--- config.mk ---
export PLATFORM = ihp-sg13g2
export DESIGN_NAME = icache_param
export DESIGN_NICKNAME = d
export VERILOG_FILES = /design/src/rtl/icache_param.sv
export SDC_FILE = /design/constraint.sdc
export NUM_CORES = 1
export LEC_CHECK = 0
export ABC_AREA = 1
export ABC_CLOCK_PERIOD_IN_PS = 2009
export BUFFER_PORTS_ARGS = -buffer_cell sg13g2_buf_4
export CAP_MARGIN = 30
export CORE_ASPECT_RATIO = 0.7
export CORE_UTILIZATION = 55
export DETAILED_ROUTE_END_ITERATION = 12
export PLACE_DENSITY = 0.85
export SYNTH_ARGS = -nofsm -noshare
export SYNTH_HDL_FRONTEND = slang
export SYNTH_SLANG_ARGS = --single-unit
--- constraint.sdc ---
create_clock -name CLK -period 2.01 [get_ports CLK]
set_clock_uncertainty 0.15 [all_clocks]
set_input_delay 0.1005 -clock CLK [delete_from_list [all_inputs] [get_ports CLK]]
set_output_delay 0.1005 -clock CLK [all_outputs]
set_load 0.02 [all_outputs]
--- src/rtl/icache_param.sv ---
// Direct-mapped instruction cache with word-by-word block fill, whole-cache flush
// and a running count of fills started.
package cpu_types_pkg;
    typedef logic [31:0] word_t;
endpackage

module icache_param
    import cpu_types_pkg::*;
#(
    parameter int NSETS       = 16,
    parameter int BLOCK_WORDS = 2
) (
    input  logic  CLK,
    input  logic  nRST,
    input  logic  imemREN,
    input  word_t imemaddr,
    output logic  ihit,
    output word_t imemload,
    input  logic  iflush,
    output logic  iREN,
    output word_t iaddr,
    input  word_t iload,
    input  logic  iwait,
    output word_t miss_count
);

    localparam int OFF_W   = $clog2(BLOCK_WORDS);
    localparam int IDX_W   = $clog2(NSETS);
    localparam int CNT_W   = (OFF_W > 0) ? OFF_W : 1;
    localparam int TAG_W   = 30 - OFF_W - IDX_W;
    localparam int PTR_W   = IDX_W + OFF_W;
    localparam int IDX_LSB = 2 + OFF_W;
    localparam int TAG_LSB = IDX_LSB + IDX_W;
    localparam logic [CNT_W-1:0] LAST_WORD = CNT_W'(BLOCK_WORDS - 1);

    typedef enum logic [0:0] {
        IDLE = 1'b0,
        FILL = 1'b1
    } state_t;

    state_t                 state_r;
    state_t                 next_s;
    logic [NSETS-1:0]       valid_r;
    logic [TAG_W-1:0]       tag_mem_r  [NSETS];
    word_t                  data_mem_r [2**PTR_W];
    logic [TAG_W-1:0]       fill_tag_r;
    logic [IDX_W-1:0]       fill_idx_r;
    logic [CNT_W-1:0]       cnt_r;
    word_t                  miss_count_r;

    logic [TAG_W-1:0]       req_tag_s;
    logic [IDX_W-1:0]       req_idx_s;
    logic [CNT_W-1:0]       req_off_s;
    logic                   tag_match_s;
    logic                   start_fill_s;
    logic                   word_we_s;
    logic                   fill_done_s;
    logic                   flush_all_s;

    function automatic logic [IDX_W-1:0] addr_idx(input word_t a);
        word_t s;
        s = a >> IDX_LSB;
        return s[IDX_W-1:0];
    endfunction

    function automatic logic [TAG_W-1:0] addr_tag(input word_t a);
        word_t s;
        s = a >> TAG_LSB;
        return s[TAG_W-1:0];
    endfunction

    // Word offset collapses to constant 0 when a line holds a single word.
    function automatic logic [CNT_W-1:0] addr_off(input word_t a);
        word_t s;
        s = (a >> 2) & word_t'(BLOCK_WORDS - 1);
        return s[CNT_W-1:0];
    endfunction

    function automatic logic [PTR_W-1:0] data_ptr(input logic [IDX_W-1:0] idx,
                                                  input logic [CNT_W-1:0] off);
        word_t p;
        p = (word_t'(idx) << OFF_W) | (word_t'(off) & word_t'(BLOCK_WORDS - 1));
        return p[PTR_W-1:0];
    endfunction

    assign req_tag_s   = addr_tag(imemaddr);
    assign req_idx_s   = addr_idx(imemaddr);
    assign req_off_s   = addr_off(imemaddr);
    assign tag_match_s = valid_r[req_idx_s] && (tag_mem_r[req_idx_s] == req_tag_s);
    assign miss_count  = miss_count_r;

    // Next-state and fetch/memory-side outputs.
    always_comb begin
        next_s       = state_r;
        ihit         = 1'b0;
        imemload     = 32'h0000_0000;
        iREN         = 1'b0;
        iaddr        = 32'h0000_0000;
        start_fill_s = 1'b0;
        word_we_s    = 1'b0;
        fill_done_s  = 1'b0;
        flush_all_s  = 1'b0;
        case (state_r)
            IDLE: begin
                if (iflush) begin
                    flush_all_s = 1'b1;
                end else if (imemREN) begin
                    if (tag_match_s) begin
                        ihit     = 1'b1;
                        imemload = data_mem_r[data_ptr(req_idx_s, req_off_s)];
                    end else begin
                        start_fill_s = 1'b1;
                        next_s       = FILL;
                    end
                end else begin
                    next_s = IDLE;
                end
            end
            FILL: begin
                iREN  = 1'b1;
                iaddr = (word_t'(fill_tag_r) << TAG_LSB)
                      | (word_t'(fill_idx_r) << IDX_LSB)
                      | ((word_t'(cnt_r) & word_t'(BLOCK_WORDS - 1)) << 2);
                if (iflush) begin
                    // Abort: the word on the bus this cycle is dropped.
                    flush_all_s = 1'b1;
                    next_s      = IDLE;
                end else if (!iwait) begin
                    word_we_s = 1'b1;
                    if (cnt_r == LAST_WORD) begin
                        fill_done_s = 1'b1;
                        next_s      = IDLE;
                    end else begin
                        next_s = FILL;
                    end
                end else begin
                    next_s = FILL;
                end
            end
            default: begin
                next_s = IDLE;
            end
        endcase
    end

    // FSM state register.
    always_ff @(posedge CLK or negedge nRST) begin
        if (!nRST) begin
            state_r <= IDLE;
        end else begin
            state_r <= next_s;
        end
    end

    // Latched fill target, word counter and miss counter.
    always_ff @(posedge CLK or negedge nRST) begin
        if (!nRST) begin
            fill_tag_r   <= '0;
            fill_idx_r   <= '0;
            cnt_r        <= '0;
            miss_count_r <= 32'h0000_0000;
        end else if (start_fill_s) begin
            fill_tag_r   <= req_tag_s;
            fill_idx_r   <= req_idx_s;
            cnt_r        <= '0;
            miss_count_r <= miss_count_r + 32'd1;
        end else if (word_we_s && !fill_done_s) begin
            cnt_r <= cnt_r + CNT_W'(1);
        end else begin
            cnt_r <= cnt_r;
        end
    end

    // Line valid bits; a line is invalidated as soon as its refill begins.
    always_ff @(posedge CLK or negedge nRST) begin
        if (!nRST) begin
            valid_r <= '0;
        end else if (flush_all_s) begin
            valid_r <= '0;
        end else if (start_fill_s) begin
            valid_r[req_idx_s] <= 1'b0;
        end else if (fill_done_s) begin
            valid_r[fill_idx_r] <= 1'b1;
        end else begin
            valid_r <= valid_r;
        end
    end

    // Tag and data storage; contents are qualified by valid_r so no reset needed.
    always_ff @(posedge CLK) begin
        if (word_we_s) begin
            data_mem_r[data_ptr(fill_idx_r, cnt_r)] <= iload;
        end
        if (fill_done_s) begin
            tag_mem_r[fill_idx_r] <= fill_tag_r;
        end
    end

endmodule

# Word-level counts from Yosys, hierarchy flattened
# Memory sizes are Yosys's and may differ from the RTL's.
# Cells that the tools add are included.
[totals]
memories = 2
elab_cells = 71
mem_bits_rw = 1424
ff_bits = 79
mem_bits_ro = 0
latch_bits = 0
[op_classes]
div_mod_pow = 0
n_reduce_logical = 7
n_mul = 0
magnitude_cmp = 4
muxes = 41
bitwise_logic = 8
n_eq_ne = 1
shift = 0
addsub = 2
[mem_list]
columns = ["name", "depth", "width", "read_ports", "rd_ports_with_merged_regs", "wr", "line_no", "rtl"]
rows = [
  ["data_mem_r", 32, 32, 1, 0, 1, "45", "word_t data_mem_r [2**PTR_W];"],
  ["tag_mem_r", 16, 25, 1, 0, 1, "44", "logic [TAG_W-1:0] tag_mem_r [NSETS];"],
]
[op_table]
columns = ["op", "count"]
rows = [
  ["2-to-1 mux 32 bit", 5],
  ["2-to-1 mux 16 bit", 3],
  ["adder 32 x 1 -> 32 bit (second input constant)", 1],
  ["bitwise OR 32 x 3 -> 32 bit", 1],
  ["bitwise OR 32 x 7 -> 32 bit", 1],
  ["2-to-1 mux 1 bit", 29],
  ["== test 25 bit", 1],
  ["AND 16 bit", 1],
  ["NOT 16 bit", 1],
  ["bitwise OR 16 bit", 1],
  ["< comparator 4 x 5 -> 1 bit (second input constant)", 2],
  ["bitwise OR 5 x 1 -> 5 bit", 2],
  ["demux 1 bit (select 4 bit)", 2],
  ["greater-or-equal comparator 4 x 1 -> 1 bit (second input constant)", 2],
  ["binary-select mux 1 bit (select 4 bit)", 1],
  ["logical AND 1 bit", 4],
  ["nonzero test 3 bit", 1],
  ["one-hot mux 1 bit (2 select lines)", 1],
  ["nonzero test 2 bit", 1],
  ["adder 1 bit (second input constant)", 1],
  ["logical NOT 1 bit", 1],
  ["NOT 1 bit", 1],
]

# Logic depth before layout (Yosys ltp)
# Gate-level depths: netlist of the first run.
[depth]
depth_word = 9
ltp_mapped = 28
ltp_nobuf = 21

# Least setup slack after synthesis of the first run
# No wires, ideal clock.
[synth_timing]
path_kind = "input-to-reg"
start = "in imemaddr[3]"
end = "reg valid_r[8]"
setup_slack_ns = 0.035
n_path_buf = 8
required_time_ns = 1.739
stages = 27
t_arrival_ns = 1.704
setup_ns = 0.121
path_cell_list = "buf_16 -> nand2_2 -> inv_4 -> buf_16 -> buf_16 -> buf_16 -> nand2_1 -> nand2_2 -> nor2_2 -> nor2_2 -> nor2_2 -> nand2_2 -> xnor2_1 -> nor2_1 -> nand2_2 -> nor3_2 -> nand2_2 -> nand2_2 -> buf_8 -> inv_16 -> nor2b_2 -> buf_8 -> inv_4 -> buf_8 -> buf_8 -> nor2_2 -> a21oi_2"
[synth_between]
elab_chain_len = 9
elab_cells_between_ends = 19
cone_classes = "order compare: 2; eq/ne: 1; mux: 10; bitwise: 2; reduce/logical: 3; memory: 1"
[synth_lines]
columns = ["item", "line_no", "rtl"]
rows = [
  ["start: declaration", "16", "input word_t imemaddr,"],
  ["memory (16 x 25 bit) / binary-select mux 1 bit (select 4 bit) (equally long branches)", "--", ""],
  ["== test 25 bit / 2-to-1 mux 1 bit (equally long branches)", "89", "assign tag_match_s = valid_r[req_idx_s] && (tag_mem_r[req_idx_s] == req_tag_s);"],
  ["logical AND 1 bit", "89", ""],
  ["2-to-1 mux 1 bit", "108", "if (tag_match_s) begin"],
  ["2-to-1 mux 1 bit", "107", "end else if (imemREN) begin"],
  ["2-to-1 mux 1 bit", "105", "if (iflush) begin"],
  ["2-to-1 mux 1 bit", "103", "case (state_r)"],
  ["2-to-1 mux 16 bit", "180", "end else if (start_fill_s) begin"],
  ["2-to-1 mux 16 bit", "178", "end else if (flush_all_s) begin"],
  ["end signal: assignment", "185", "valid_r <= valid_r;"],
  ["end: declaration", "43", "logic [NSETS-1:0] valid_r;"],
]
# Parallel ways exist; a longest one is shown, timed or not. The select of a mux whose other input is x is not followed.
# A chain may end at the register's enable or synchronous reset.

# Final worst setup path of the first run
[layout_timing]
start = "in imemaddr[4]"
end = "out imemload[10]"
[layout_between]
elab_chain_len = 7
elab_cells_between_ends = 11
cone_classes = "eq/ne: 1; mux: 6; bitwise: 1; reduce/logical: 1; memory: 2"
[layout_lines]
columns = ["item", "line_no", "rtl"]
rows = [
  ["memory (16 x 25 bit) / binary-select mux 1 bit (select 4 bit) (equally long branches)", "--", ""],
  ["== test 25 bit / 2-to-1 mux 1 bit (equally long branches)", "89", ""],
  ["logical AND 1 bit", "89", ""],
  ["2-to-1 mux 32 bit (*)", "108", ""],
  ["2-to-1 mux 32 bit (*)", "107", ""],
  ["2-to-1 mux 32 bit (*)", "105", ""],
  ["2-to-1 mux 32 bit (*)", "103", ""],
  ["end: declaration", "18", "output word_t imemload,"],
]
# Every way passes the cells marked *; elsewhere a longest branch is shown, timed or not. The select of a mux whose other input is x is not followed.

==> results of run 1 <==
-- metal layers --
| layer | vias up | track usage (%) |
|---|---|---|
| Metal1 | 30700 | - |
| Metal5 | - | 0.0253 |
| Metal2 | 30100 | 35.3 |
| Metal4 | 83 | 1.21 |
| Metal3 | 3600 | 24.8 |
-- worst max-delay path by stage --
stage,slack [ns],start,cells after the start,end
3_5_place_dp,-0.78,imemaddr[4],16,imemload[26]
5_1_grt,-0.77,imemaddr[4],23,imemload[8]
6_report,-0.62,imemaddr[4],25,imemload[10]
4_1_cts,-0.61,tag_mem_r[14][15]$_DFFE_PP_,18,imemload[8]
2_1_floorplan,0.04,imemaddr[3],27,valid_r[8]$_DFFE_PN0P_
3_3_place_gp,-0.71,imemaddr[4],25,imemload[31]
-- timing repair --
action	in CTS	in global routing
endpoints found under the setup margin	129	196
endpoints found under the hold margin	595	0
gates cloned	0	0
pin swaps	27	24
resized for setup	91	64
setup buffers	12	12
hold buffers	66	0
-- power by group --
part / internal (W) / switching, W / total (W)
sequential: 0.0452 / 0.00134 / 0.0465
combinational: 0.00211 / 0.00370 / 0.00582
clock: 0.0174 / 0.00922 / 0.0267
-- sequential cells by signal (all words and copies together), names as in the netlist --
register,count
valid_r,16
data_mem_r,1024
fill_idx_r,4
state_r,1
cnt_r,1
miss_count,32
tag_mem_r,400
fill_tag_r,25
-- placed cells by master (no fill, tap or decap), drive strengths merged --
master	n
a21o	33
a21oi	162
a221oi	65
a22oi	307
and2	67
and3	1
and4	1
buf	1824
dfrbpq	1503
dlygate4sd3	66
inv	214
nand2	2375
nand2b	3
nand3	133
nand3b	1
nand4	79
nor2	348
nor2b	55
nor3	19
nor4	9
o21ai	1603
or2	1
tiehi	1424
tielo	2
xnor2	21
xor2	7
-- logic make-up (layout without fill, tap and decap cells) --
group | count (synthesis) | in the layout | synth area share (%)
XOR/XNOR | 28 | 28 | 0.320
flip-flops | 1503 | 1503 | 57.9
other | 2 | 1426 | 0.0114
AND/OR/NAND/NOR | 3092 | 3092 | 18.9
buffers and inverters | 930 | 2104 | 6.49
AO/OA/AOI/OAI | 2170 | 2170 | 16.3
-- worst register-to-register path: stages (launching register included) --
cell and delay (ns):
sg13g2_dfrbpq_2 0.19, sg13g2_inv_2 0.03, sg13g2_o21ai_1 0.15, sg13g2_nor2_2 0.07
sg13g2_nor2_2 0.06, sg13g2_nor2_2 0.04, sg13g2_buf_1 0.07, sg13g2_nand3_1 0.09
sg13g2_nand2_1 0.09, sg13g2_nor2_2 0.07, sg13g2_nand3_1 0.20, sg13g2_nor2_2 0.10
sg13g2_nand2_2 0.07, sg13g2_buf_1 0.12, sg13g2_nand2_2 0.08, sg13g2_buf_8 0.10
sg13g2_inv_16 0.03, sg13g2_nor2b_2 0.10, sg13g2_inv_4 0.08, sg13g2_buf_1 0.10
sg13g2_o21ai_1 0.09
-- stage by stage --
stage / total power (W) / cells / TNS, ns
final: 0.0790 / 10300 / -30.82
after global routing: 0.0806 / 10300 / -36.95
after CTS: 0.0785 / 10300 / -20.18
after detailed placement: 0.0521 / 9998 / -72.21
after global placement: 0.0517 / 9995 / -59.94
after floorplan: 0.0499 / 9149 / 0
-- final cells by class --
cell class	count	area (um2)	share of cell area (%)
timing repair buffer	1649	16900	10.6
clock buffer	241	10900	6.89
tie	1426	10300	6.52
multi-input combinational	5290	45600	28.8
inverter	213	1260	0.793
clock inverter	1	5.44	0.00343
sequential	1503	73600	46.4
==> impl_metrics.tcl, run 1 <==
set metrics [dict create \
    routed.top_layer "Metal5" \
    finish.instance_area_um2 159000 \
    cts_tree "built" \
    hold_violations 0 \
    floorplan.die_area_um2 267000 \
    fin_ws_ns -0.624 \
    initial_utilization_pct 55.3 \
    count_of_port_buffers_added_during_placement 162 \
    cpLargestDelayFamily "simple AND/OR/NAND/NOR gates" \
    clock_pin_slew_reported_for_the_worst_setup_and_hold_paths_after_clock_tree_synthesis_ns 0.03 \
    finalWeightedCongestion 0.508 \
    final_util_pct 69.0 \
    worst-r2r-cell-count 20 \
    nNetsFinal 10400 \
    rsz0062_at_grt "yes" \
    average_cell_area_after_synthesis_um2 16.5 \
    setup_viol 112 \
    slowest_delay_ns 0.20 \
    n_fill_cell 9971 \
    crit_path_max_fanout 8 \
    timing.max_cap.violations 0 \
    wirelength_um 322000 \
    route.antenna.remaining_nets 0 \
    hold_slack_ns 0.0915 \
    postPlaceCellArea_um2 146000 \
    length_of_routed_metal3_wiring_um 146000 \
    r2r-end "valid_r[7]$_DFFE_PN0P_" \
    run_status "finished, violations left" \
    fanout_violations 1 \
    ios 167 \
    ys_ff_latch 1503 \
    metal4_length_um 26300 \
    floorplan.die.height_um 437 \
    antenna_cells_inserted 0 \
    hold_path_depth 4 \
    timing.rr.start "tag_mem_r[14][15]$_DFFE_PP_" \
    ys_seq_area_share_pct 57.9 \
    ys.warnings.count 1 \
    starting_drt_drc_count 5309 \
    critPathLaunchType "input pin" \
    grt_first_pass_wirelength_um 478000 \
    vias_per_cell 6.25 \
    critical_path_buf_inv_count 10 \
    number_of_different_library_cells_in_the_post_synthesis_netlist 38 \
    arrival_ns 2.38 \
    worst_skew_pair.late_latency_ns 0.44 \
    dr_total_vias 64500 \
    final_layout_size_suffix_gt1_share_pct 10.6 \
    min_to "fill_tag_r[10]$_DFFE_PN0P_" \
    maximum_clock_insertion_buffer_count 4 \
    timing.critical_path.required_ns 1.76 \
    min_period_over_period_pct 131 \
    synth_top_cell_by_area "sg13g2_dfrbpq_1" \
    dieWidth_um 610 \
    synthMostInstantiatedCell "sg13g2_nand2_1" \
    yosysTopAreaCellShare_pct 57.9 \
    irDropWorstVdd_uv 20100 \
    areaGrowthSynthToFinish_pct 24.8 \
    cts.sinks 1503 \
    netlist_area_um2 127000 \
    dp_hpwl_um 238000 \
    crit_path_frequent_cell "sg13g2_nor2_2" \
    max_slew.worst_pin.slew_ns 0.573 \
    cts-root-buf "sg13g2_buf_16" \
    maxSlewHeadroom_pct 77.2 \
    r2r_slack_ns -0.18 \
    achievable-frequency_mhz 380 \
    grt_remaining_overflow 0 \
    tap-cell-count 0 \
    timing.hold.worst.start "imemaddr[17]" \
    worst_hold_path_type "in -> reg" \
    preCtsSetupSlack_ns -0.785 \
    detailedRoute.firstPassIterationCount 5 \
    synth.cells.most_frequent "2,311 x sg13g2_nand2_1, 1,603 x sg13g2_o21ai_1, 1,503 x sg13g2_dfrbpq_1" \
    grt_use_total_pct 15.1 \
    synth.top_cells.by_area "sg13g2_dfrbpq_1 58%, sg13g2_nand2_1 13%, sg13g2_o21ai_1 11%" \
    cp_capture_type "output pin" \
    syn_inst 7725 \
    drc 0 \
    slew_violations 0 \
    pin_count_of_the_biggest_net_entering_global_routing 17 \
    core-area_um2 230000 \
    detail_route.wl_per_cell_um 31.2 \
    violations "fanout limit, setup timing" \
    floorplan.rows 106 \
    wirelength_metal2_um 149000 \
    critPathSlowestCell "sg13g2_nand3_1" \
    min_period_ns 2.63 \
    synth-main-ff-cell "sg13g2_dfrbpq_1" \
    cts_made_buffers 237 \
    antenna_found_initial 0 \
    crit_type "in -> out" \
    h-tree-depth 5 \
    power_leakage_nw 5640 \
    first_global_vias 62400 \
    powerDensity_nw_per_um2 498 \
]
No activity file was read; power rests on OpenSTA's default activity.
==> run 2: changes to the inputs <==
--- a/config.mk
+++ b/config.mk
@@ -6,13 +6,13 @@
 export NUM_CORES = 1
 export LEC_CHECK = 0
 export ABC_AREA = 1
-export ABC_CLOCK_PERIOD_IN_PS = 2009
+export ABC_CLOCK_PERIOD_IN_PS = 3400
 export BUFFER_PORTS_ARGS = -buffer_cell sg13g2_buf_4
 export CAP_MARGIN = 30
 export CORE_ASPECT_RATIO = 0.7
-export CORE_UTILIZATION = 55
+export CORE_UTILIZATION = 60
 export DETAILED_ROUTE_END_ITERATION = 12
-export PLACE_DENSITY = 0.85
+export PLACE_DENSITY = 0.88
 export SYNTH_ARGS = -nofsm -noshare
 export SYNTH_HDL_FRONTEND = slang
 export SYNTH_SLANG_ARGS = --single-unit
==> constraint.sdc (replaced) <==
create_clock -name CLK -period 3.4 [get_ports CLK]
set_clock_uncertainty 0.15 [all_clocks]
set_input_delay 0.17 -clock CLK [delete_from_list [all_inputs] [get_ports CLK]]
set_output_delay 0.17 -clock CLK [all_outputs]
set_load 0.02 [all_outputs]
==> impl_metrics.tcl, run 2 (synthesis gave the netlist of run 1 again) <==
set metrics [dict create \
    drc 0 \
    floorplan.rows 101 \
    pin_count_of_the_biggest_net_entering_global_routing 17 \
    vias_per_cell 6.41 \
    grt_use_total_pct 15.7 \
    wirelength_um 309000 \
    cp_capture_type "output pin" \
    dp_hpwl_um 224000 \
    cts_setup_buffers 0 \
    arrival_ns 2.91 \
    floorplan.die.height_um 420 \
    core-area_um2 210000 \
    placed_cells_incl_taps 9634 \
    maxSlewHeadroom_pct 74.2 \
    detailedRoute.firstPassIterationCount 7 \
    dr_total_vias 63800 \
    max_slew.worst_pin.slew_ns 0.647 \
    violations "fanout limit" \
    worst_skew_pair.late_latency_ns 0.43 \
    h-tree-depth 5 \
    min_period_over_period_pct 95.1 \
    route.antenna.remaining_nets 0 \
    hold_violations 0 \
    rsz0062_at_grt "no" \
    final_layout_size_suffix_gt1_share_pct 7.36 \
    timing.critical_path.required_ns 3.08 \
    detail_route.wl_per_cell_um 31.1 \
    first_global_vias 61300 \
    irDropWorstVdd_uv 11100 \
    max_flop_register "data_mem_r" \
    finalNonFillerCells 9942 \
    nNetsFinal 10000 \
    grt_remaining_overflow 0 \
    hold_slack_ns 0.120 \
    wirelength_metal2_um 144000 \
    final_cell_mix "2,311 x sg13g2_nand2_1, 1,603 x sg13g2_o21ai_1, 1,503 x sg13g2_dfrbpq_1" \
    final_util_pct 72.8 \
    n_fill_cell 8657 \
    fanout_violations 1 \
    areaGrowthSynthToFinish_pct 20.1 \
    min_period_ns 3.23 \
    power_leakage_nw 4640 \
    count_of_port_buffers_added_during_placement 162 \
    run_status "finished, violations left" \
    cts-root-buf "sg13g2_buf_16" \
    fin_ws_ns 0.166 \
    finalWeightedCongestion 0.502 \
    metal4_length_um 27300 \
    ios 167 \
    cts_tree "built" \
    cts.sinks 1503 \
    setup_viol 0 \
    initial_utilization_pct 60.6 \
    slew_violations 0 \
    setup_total_negative_slack_ns 0 \
    crit_path_max_fanout 8 \
    critPathLaunchType "input pin" \
    layout_commonest_cell "sg13g2_nand2_1" \
    antenna_found_initial 0 \
    timing.max_cap.violations 0 \
    maximum_clock_insertion_buffer_count 4 \
    clock_pin_slew_reported_for_the_worst_setup_and_hold_paths_after_clock_tree_synthesis_ns 0.02 \
    cts_made_buffers 237 \
    powerDensity_nw_per_um2 304 \
    starting_drt_drc_count 5568 \
    floorplan.die_area_um2 246000 \
    routed.top_layer "Metal5" \
    largest_reg_flops 1024 \
    antenna_cells_inserted 0 \
    grt_first_pass_wirelength_um 462000 \
    achievable-frequency_mhz 309 \
    dieWidth_um 585 \
    crit_type "in -> out" \
    tap-cell-count 0 \
    preCtsSetupSlack_ns 0.141 \
    worst_hold_path_type "in -> reg" \
    length_of_routed_metal3_wiring_um 137000 \
]
run 2: area by class of cell:
class	instances	area, um2	share of cell area (%)
repair buffers	1268	11300	7.39
clock inverters	1	5.44	0.00356
flip-flops and latches	1503	73600	48.2
clock buffers	241	10900	7.16
inverters	213	1250	0.819
tie cells	1426	10300	6.78
multi-input cells	5290	45300	29.6
run 2: worst max-delay path, stage by stage:
cell	delay, ns
sg13g2_buf_4	0.09
sg13g2_buf_1	0.13
sg13g2_nor2_2	0.16
sg13g2_buf_1	0.21
sg13g2_buf_1	0.21
sg13g2_buf_1	0.25
sg13g2_buf_1	0.23
sg13g2_buf_1	0.26
sg13g2_buf_1	0.21
sg13g2_buf_1	0.22
sg13g2_a22oi_1	0.12
sg13g2_and2_1	0.12
sg13g2_o21ai_1	0.13
sg13g2_a22oi_1	0.08
sg13g2_a21oi_1	0.17
sg13g2_buf_4	0.16
run 2: path summary, 6_finish.rpt:
path / startpoint / to / slack (ns) / cells past startpoint
worst max-delay path: imemaddr[4] / imemload[1] / 0.17 / 16
worst min-delay path: imemREN / fill_tag_r[8]$_DFFE_PN0P_ / 0.12 / 5
worst max register to register: miss_count[5]$_DFFE_PN0P_ / miss_count[30]$_DFFE_PN0P_ / 0.41 / 13
worst min register to register: miss_count[31]$_DFFE_PN0P_ / miss_count[31]$_DFFE_PN0P_ / 0.14 / 1
max in group asynchronous: nRST / valid_r[0]$_DFFE_PN0P_ / 1.89 / 6
min in group asynchronous: nRST / fill_tag_r[7]$_DFFE_PN0P_ / 0.36 / 3
run 2: routing by layer:
metal	up-vias	GRT usage [%]
Metal1	30000	-
Metal5	-	0.0506
Metal3	3835	25.3
Metal4	123	1.09
Metal2	29900	37.5
run 2: repair_timing:
item / in CTS / in global routing
endpoints found under the hold margin: 335 / 0
resized for setup: 0 / 4
hold buffers: 66 / 0
endpoints found under the setup margin: 0 / 6
run 2: metrics by stage:
stage / power, W / area, um2
floorplan: 0.0295 / 137000
global route: 0.0474 / 153000
detailed placement: 0.0306 / 141000
finish: 0.0464 / 153000
global placement: 0.0303 / 141000
CTS: 0.0462 / 153000
run 2: report_power, final:
group	switching, W	internal [W]
clock	0.00537	0.0103
combinational	0.00212	0.00110
sequential	0.000783	0.0267
==> run 3: changes to the inputs <==
--- a/config.mk
+++ b/config.mk
@@ -9,9 +9,11 @@
 export ABC_CLOCK_PERIOD_IN_PS = 3400
 export BUFFER_PORTS_ARGS = -buffer_cell sg13g2_buf_4
 export CAP_MARGIN = 30
-export CORE_ASPECT_RATIO = 0.7
+export CORE_ASPECT_RATIO = 0.8
+export CORE_MARGIN = 20
 export CORE_UTILIZATION = 60
 export DETAILED_ROUTE_END_ITERATION = 12
+export GPL_TIMING_DRIVEN = 0
 export PLACE_DENSITY = 0.88
 export SYNTH_ARGS = -nofsm -noshare
 export SYNTH_HDL_FRONTEND = slang
==> impl_metrics.tcl, run 3 (synthesis gave the netlist of run 1 again) <==
set metrics [dict create \
    powerDensity_nw_per_um2 302 \
    violations "fanout limit, setup timing" \
    grt_remaining_overflow 0 \
    nNetsFinal 10400 \
    min_period_ns 3.54 \
    detailedRoute.firstPassIterationCount 6 \
    arrival_ns 3.22 \
    setup_viol 35 \
    run_status "finished, violations left" \
    maximum_clock_insertion_buffer_count 4 \
    ios 167 \
    crit_path_frequent_cell "sg13g2_buf_1" \
    largest_reg_flops 1024 \
    core-area_um2 210000 \
    crit_type "in -> out" \
    fin_ws_ns -0.137 \
    cts.sinks 1503 \
    final_layout_size_suffix_gt1_share_pct 10.3 \
    first_global_vias 68800 \
    cts_tree "built" \
    slew_violations 0 \
    dr_total_vias 77000 \
    critPathSlowestCell "sg13g2_buf_1" \
    maxSlewHeadroom_pct 71.1 \
    worst_skew_pair.late_latency_ns 0.43 \
    rsz0062_at_grt "yes" \
    timing.max_cap.violations 0 \
    antenna_found_initial 3 \
    hold_slack_ns 0.0724 \
    areaGrowthSynthToFinish_pct 24.2 \
    wirelength_um 515000 \
    floorplan.rows 108 \
    power_leakage_nw 4500 \
    h-tree-depth 5 \
    drc 0 \
    floorplan.die.height_um 452 \
    max_flop_register "data_mem_r" \
    final_cell_mix "2,305 x sg13g2_nand2_1, 1,603 x sg13g2_o21ai_1, 1,503 x sg13g2_dfrbpq_1" \
    hold_violations 0 \
    floorplan.die_area_um2 251000 \
    grt_use_total_pct 25.5 \
    initial_utilization_pct 60.6 \
    count_of_port_buffers_added_during_placement 160 \
    min_period_over_period_pct 104 \
    crit_path_max_fanout 8 \
    grt_first_pass_wirelength_um 683000 \
    route.antenna.remaining_nets 0 \
    cts_made_buffers 237 \
    pin_count_of_the_biggest_net_entering_global_routing 17 \
    irDropWorstVdd_uv 7750 \
    dp_hpwl_um 387000 \
    finalNonFillerCells 10300 \
    cts-root-buf "sg13g2_buf_16" \
    timing.critical_path.required_ns 3.08 \
    vias_per_cell 7.48 \
    fanout_violations 1 \
    layout_commonest_cell "sg13g2_nand2_1" \
    max_slew.worst_pin.slew_ns 0.725 \
    finalWeightedCongestion 0.601 \
    starting_drt_drc_count 12800 \
    critical_path_cell_sequence "buf_1 > inv_1 > buf_1 > buf_1 > buf_1 > buf_1 > buf_1 > nand3_1 > a21oi_1 > a21oi_2 > buf_4" \
    placed_cells_incl_taps 9977 \
    detail_route.wl_per_cell_um 50.0 \
    slowest_delay_ns 0.55 \
    dieWidth_um 555 \
    cp_capture_type "output pin" \
    clock_pin_slew_reported_for_the_worst_setup_and_hold_paths_after_clock_tree_synthesis_ns 0.02 \
    worst_hold_path_type "in -> async" \
    achievable-frequency_mhz 283 \
    critPathLaunchType "input pin" \
    tap-cell-count 0 \
]
run 3: path summary, 6_finish.rpt:
kind | startpoint | to | slack [ns] | cells past startpoint
setup / recovery | imemaddr[2] | imemload[30] | -0.14 | 11
hold / removal | nRST | miss_count[18]$_DFFE_PN0P_ | 0.07 | 2
setup reg to reg | state_r$_DFF_PN0_ | data_mem_r[7][13]$_DFFE_PP_ | 0.14 | 13
hold reg to reg | tag_mem_r[14][18]$_DFFE_PP_ | tag_mem_r[14][18]$_DFFE_PP_ | 0.14 | 2
max in group asynchronous | nRST | miss_count[9]$_DFFE_PN0P_ | 2.15 | 5
min in group CLK | tag_mem_r[14][18]$_DFFE_PP_ | tag_mem_r[14][18]$_DFFE_PP_ | 0.14 | 2
run 3: final cells by class:
class                      instances  area (um2)
antenna                            2        10.9
buffer                           717        7160
clock buffer                     241       10900
clock inverter                     1        5.44
fill                            7990       51900
inverter                         213        1250
multi-input combinational       5290       45400
sequential                      1503       73600
tie                             1426       10300
timing repair buffer             895        9160
run 3: what timing repair did:
item | CTS | global route
setup endpoints to repair | 94 | 59
endpoints found under the hold margin | 234 | 0
setup buffers | 5 | 1
pin swaps | 9 | 15
gates resized for setup | 281 | 62
hold buffers | 61 | 0
run 3: per-layer routing:
metal / track usage [%] / up-vias / wire length [um]
Metal1: - / 30700 / -
Metal2: 48.6 / 34100 / 163000
Metal3: 40.8 / 9912 / 213000
Metal4: 9.75 / 2220 / 101000
Metal5: 4.01 / - / 37500
run 3: critical path: cells and delay by family:
kind	cells	cell delay, ns
and+or+nand+nor	1	0.23
buffers and inverters	8	2.37
AOI/OAI and AO/OA	2	0.43
run 3: where the power goes:
part | total, W | switching [W] | internal, W
clock network | 0.0160 | 0.00566 | 0.0103
logic | 0.00423 | 0.00294 | 0.00129
registers | 0.0275 | 0.000823 | 0.0267
total | 0.0477 | 0.00942 | 0.0383
run 3: stage by stage:
step | setup TNS [ns] | setup slack [ns] | power (W) | util, % | area [um2]
global route | -0.0132 | -0.0126 | 0.0481 | 75.2 | 158000
detailed placement | -110.81 | -2.14 | 0.0313 | 68.9 | 145000
global placement | -3.07 | -0.331 | 0.0308 | 66.6 | 140000
CTS | 0 | 0.00309 | 0.0469 | 75.1 | 158000
finish | -1.36 | -0.137 | 0.0477 | 75.2 | 158000
floorplan | 0 | 1.32 | 0.0295 | - | 137000
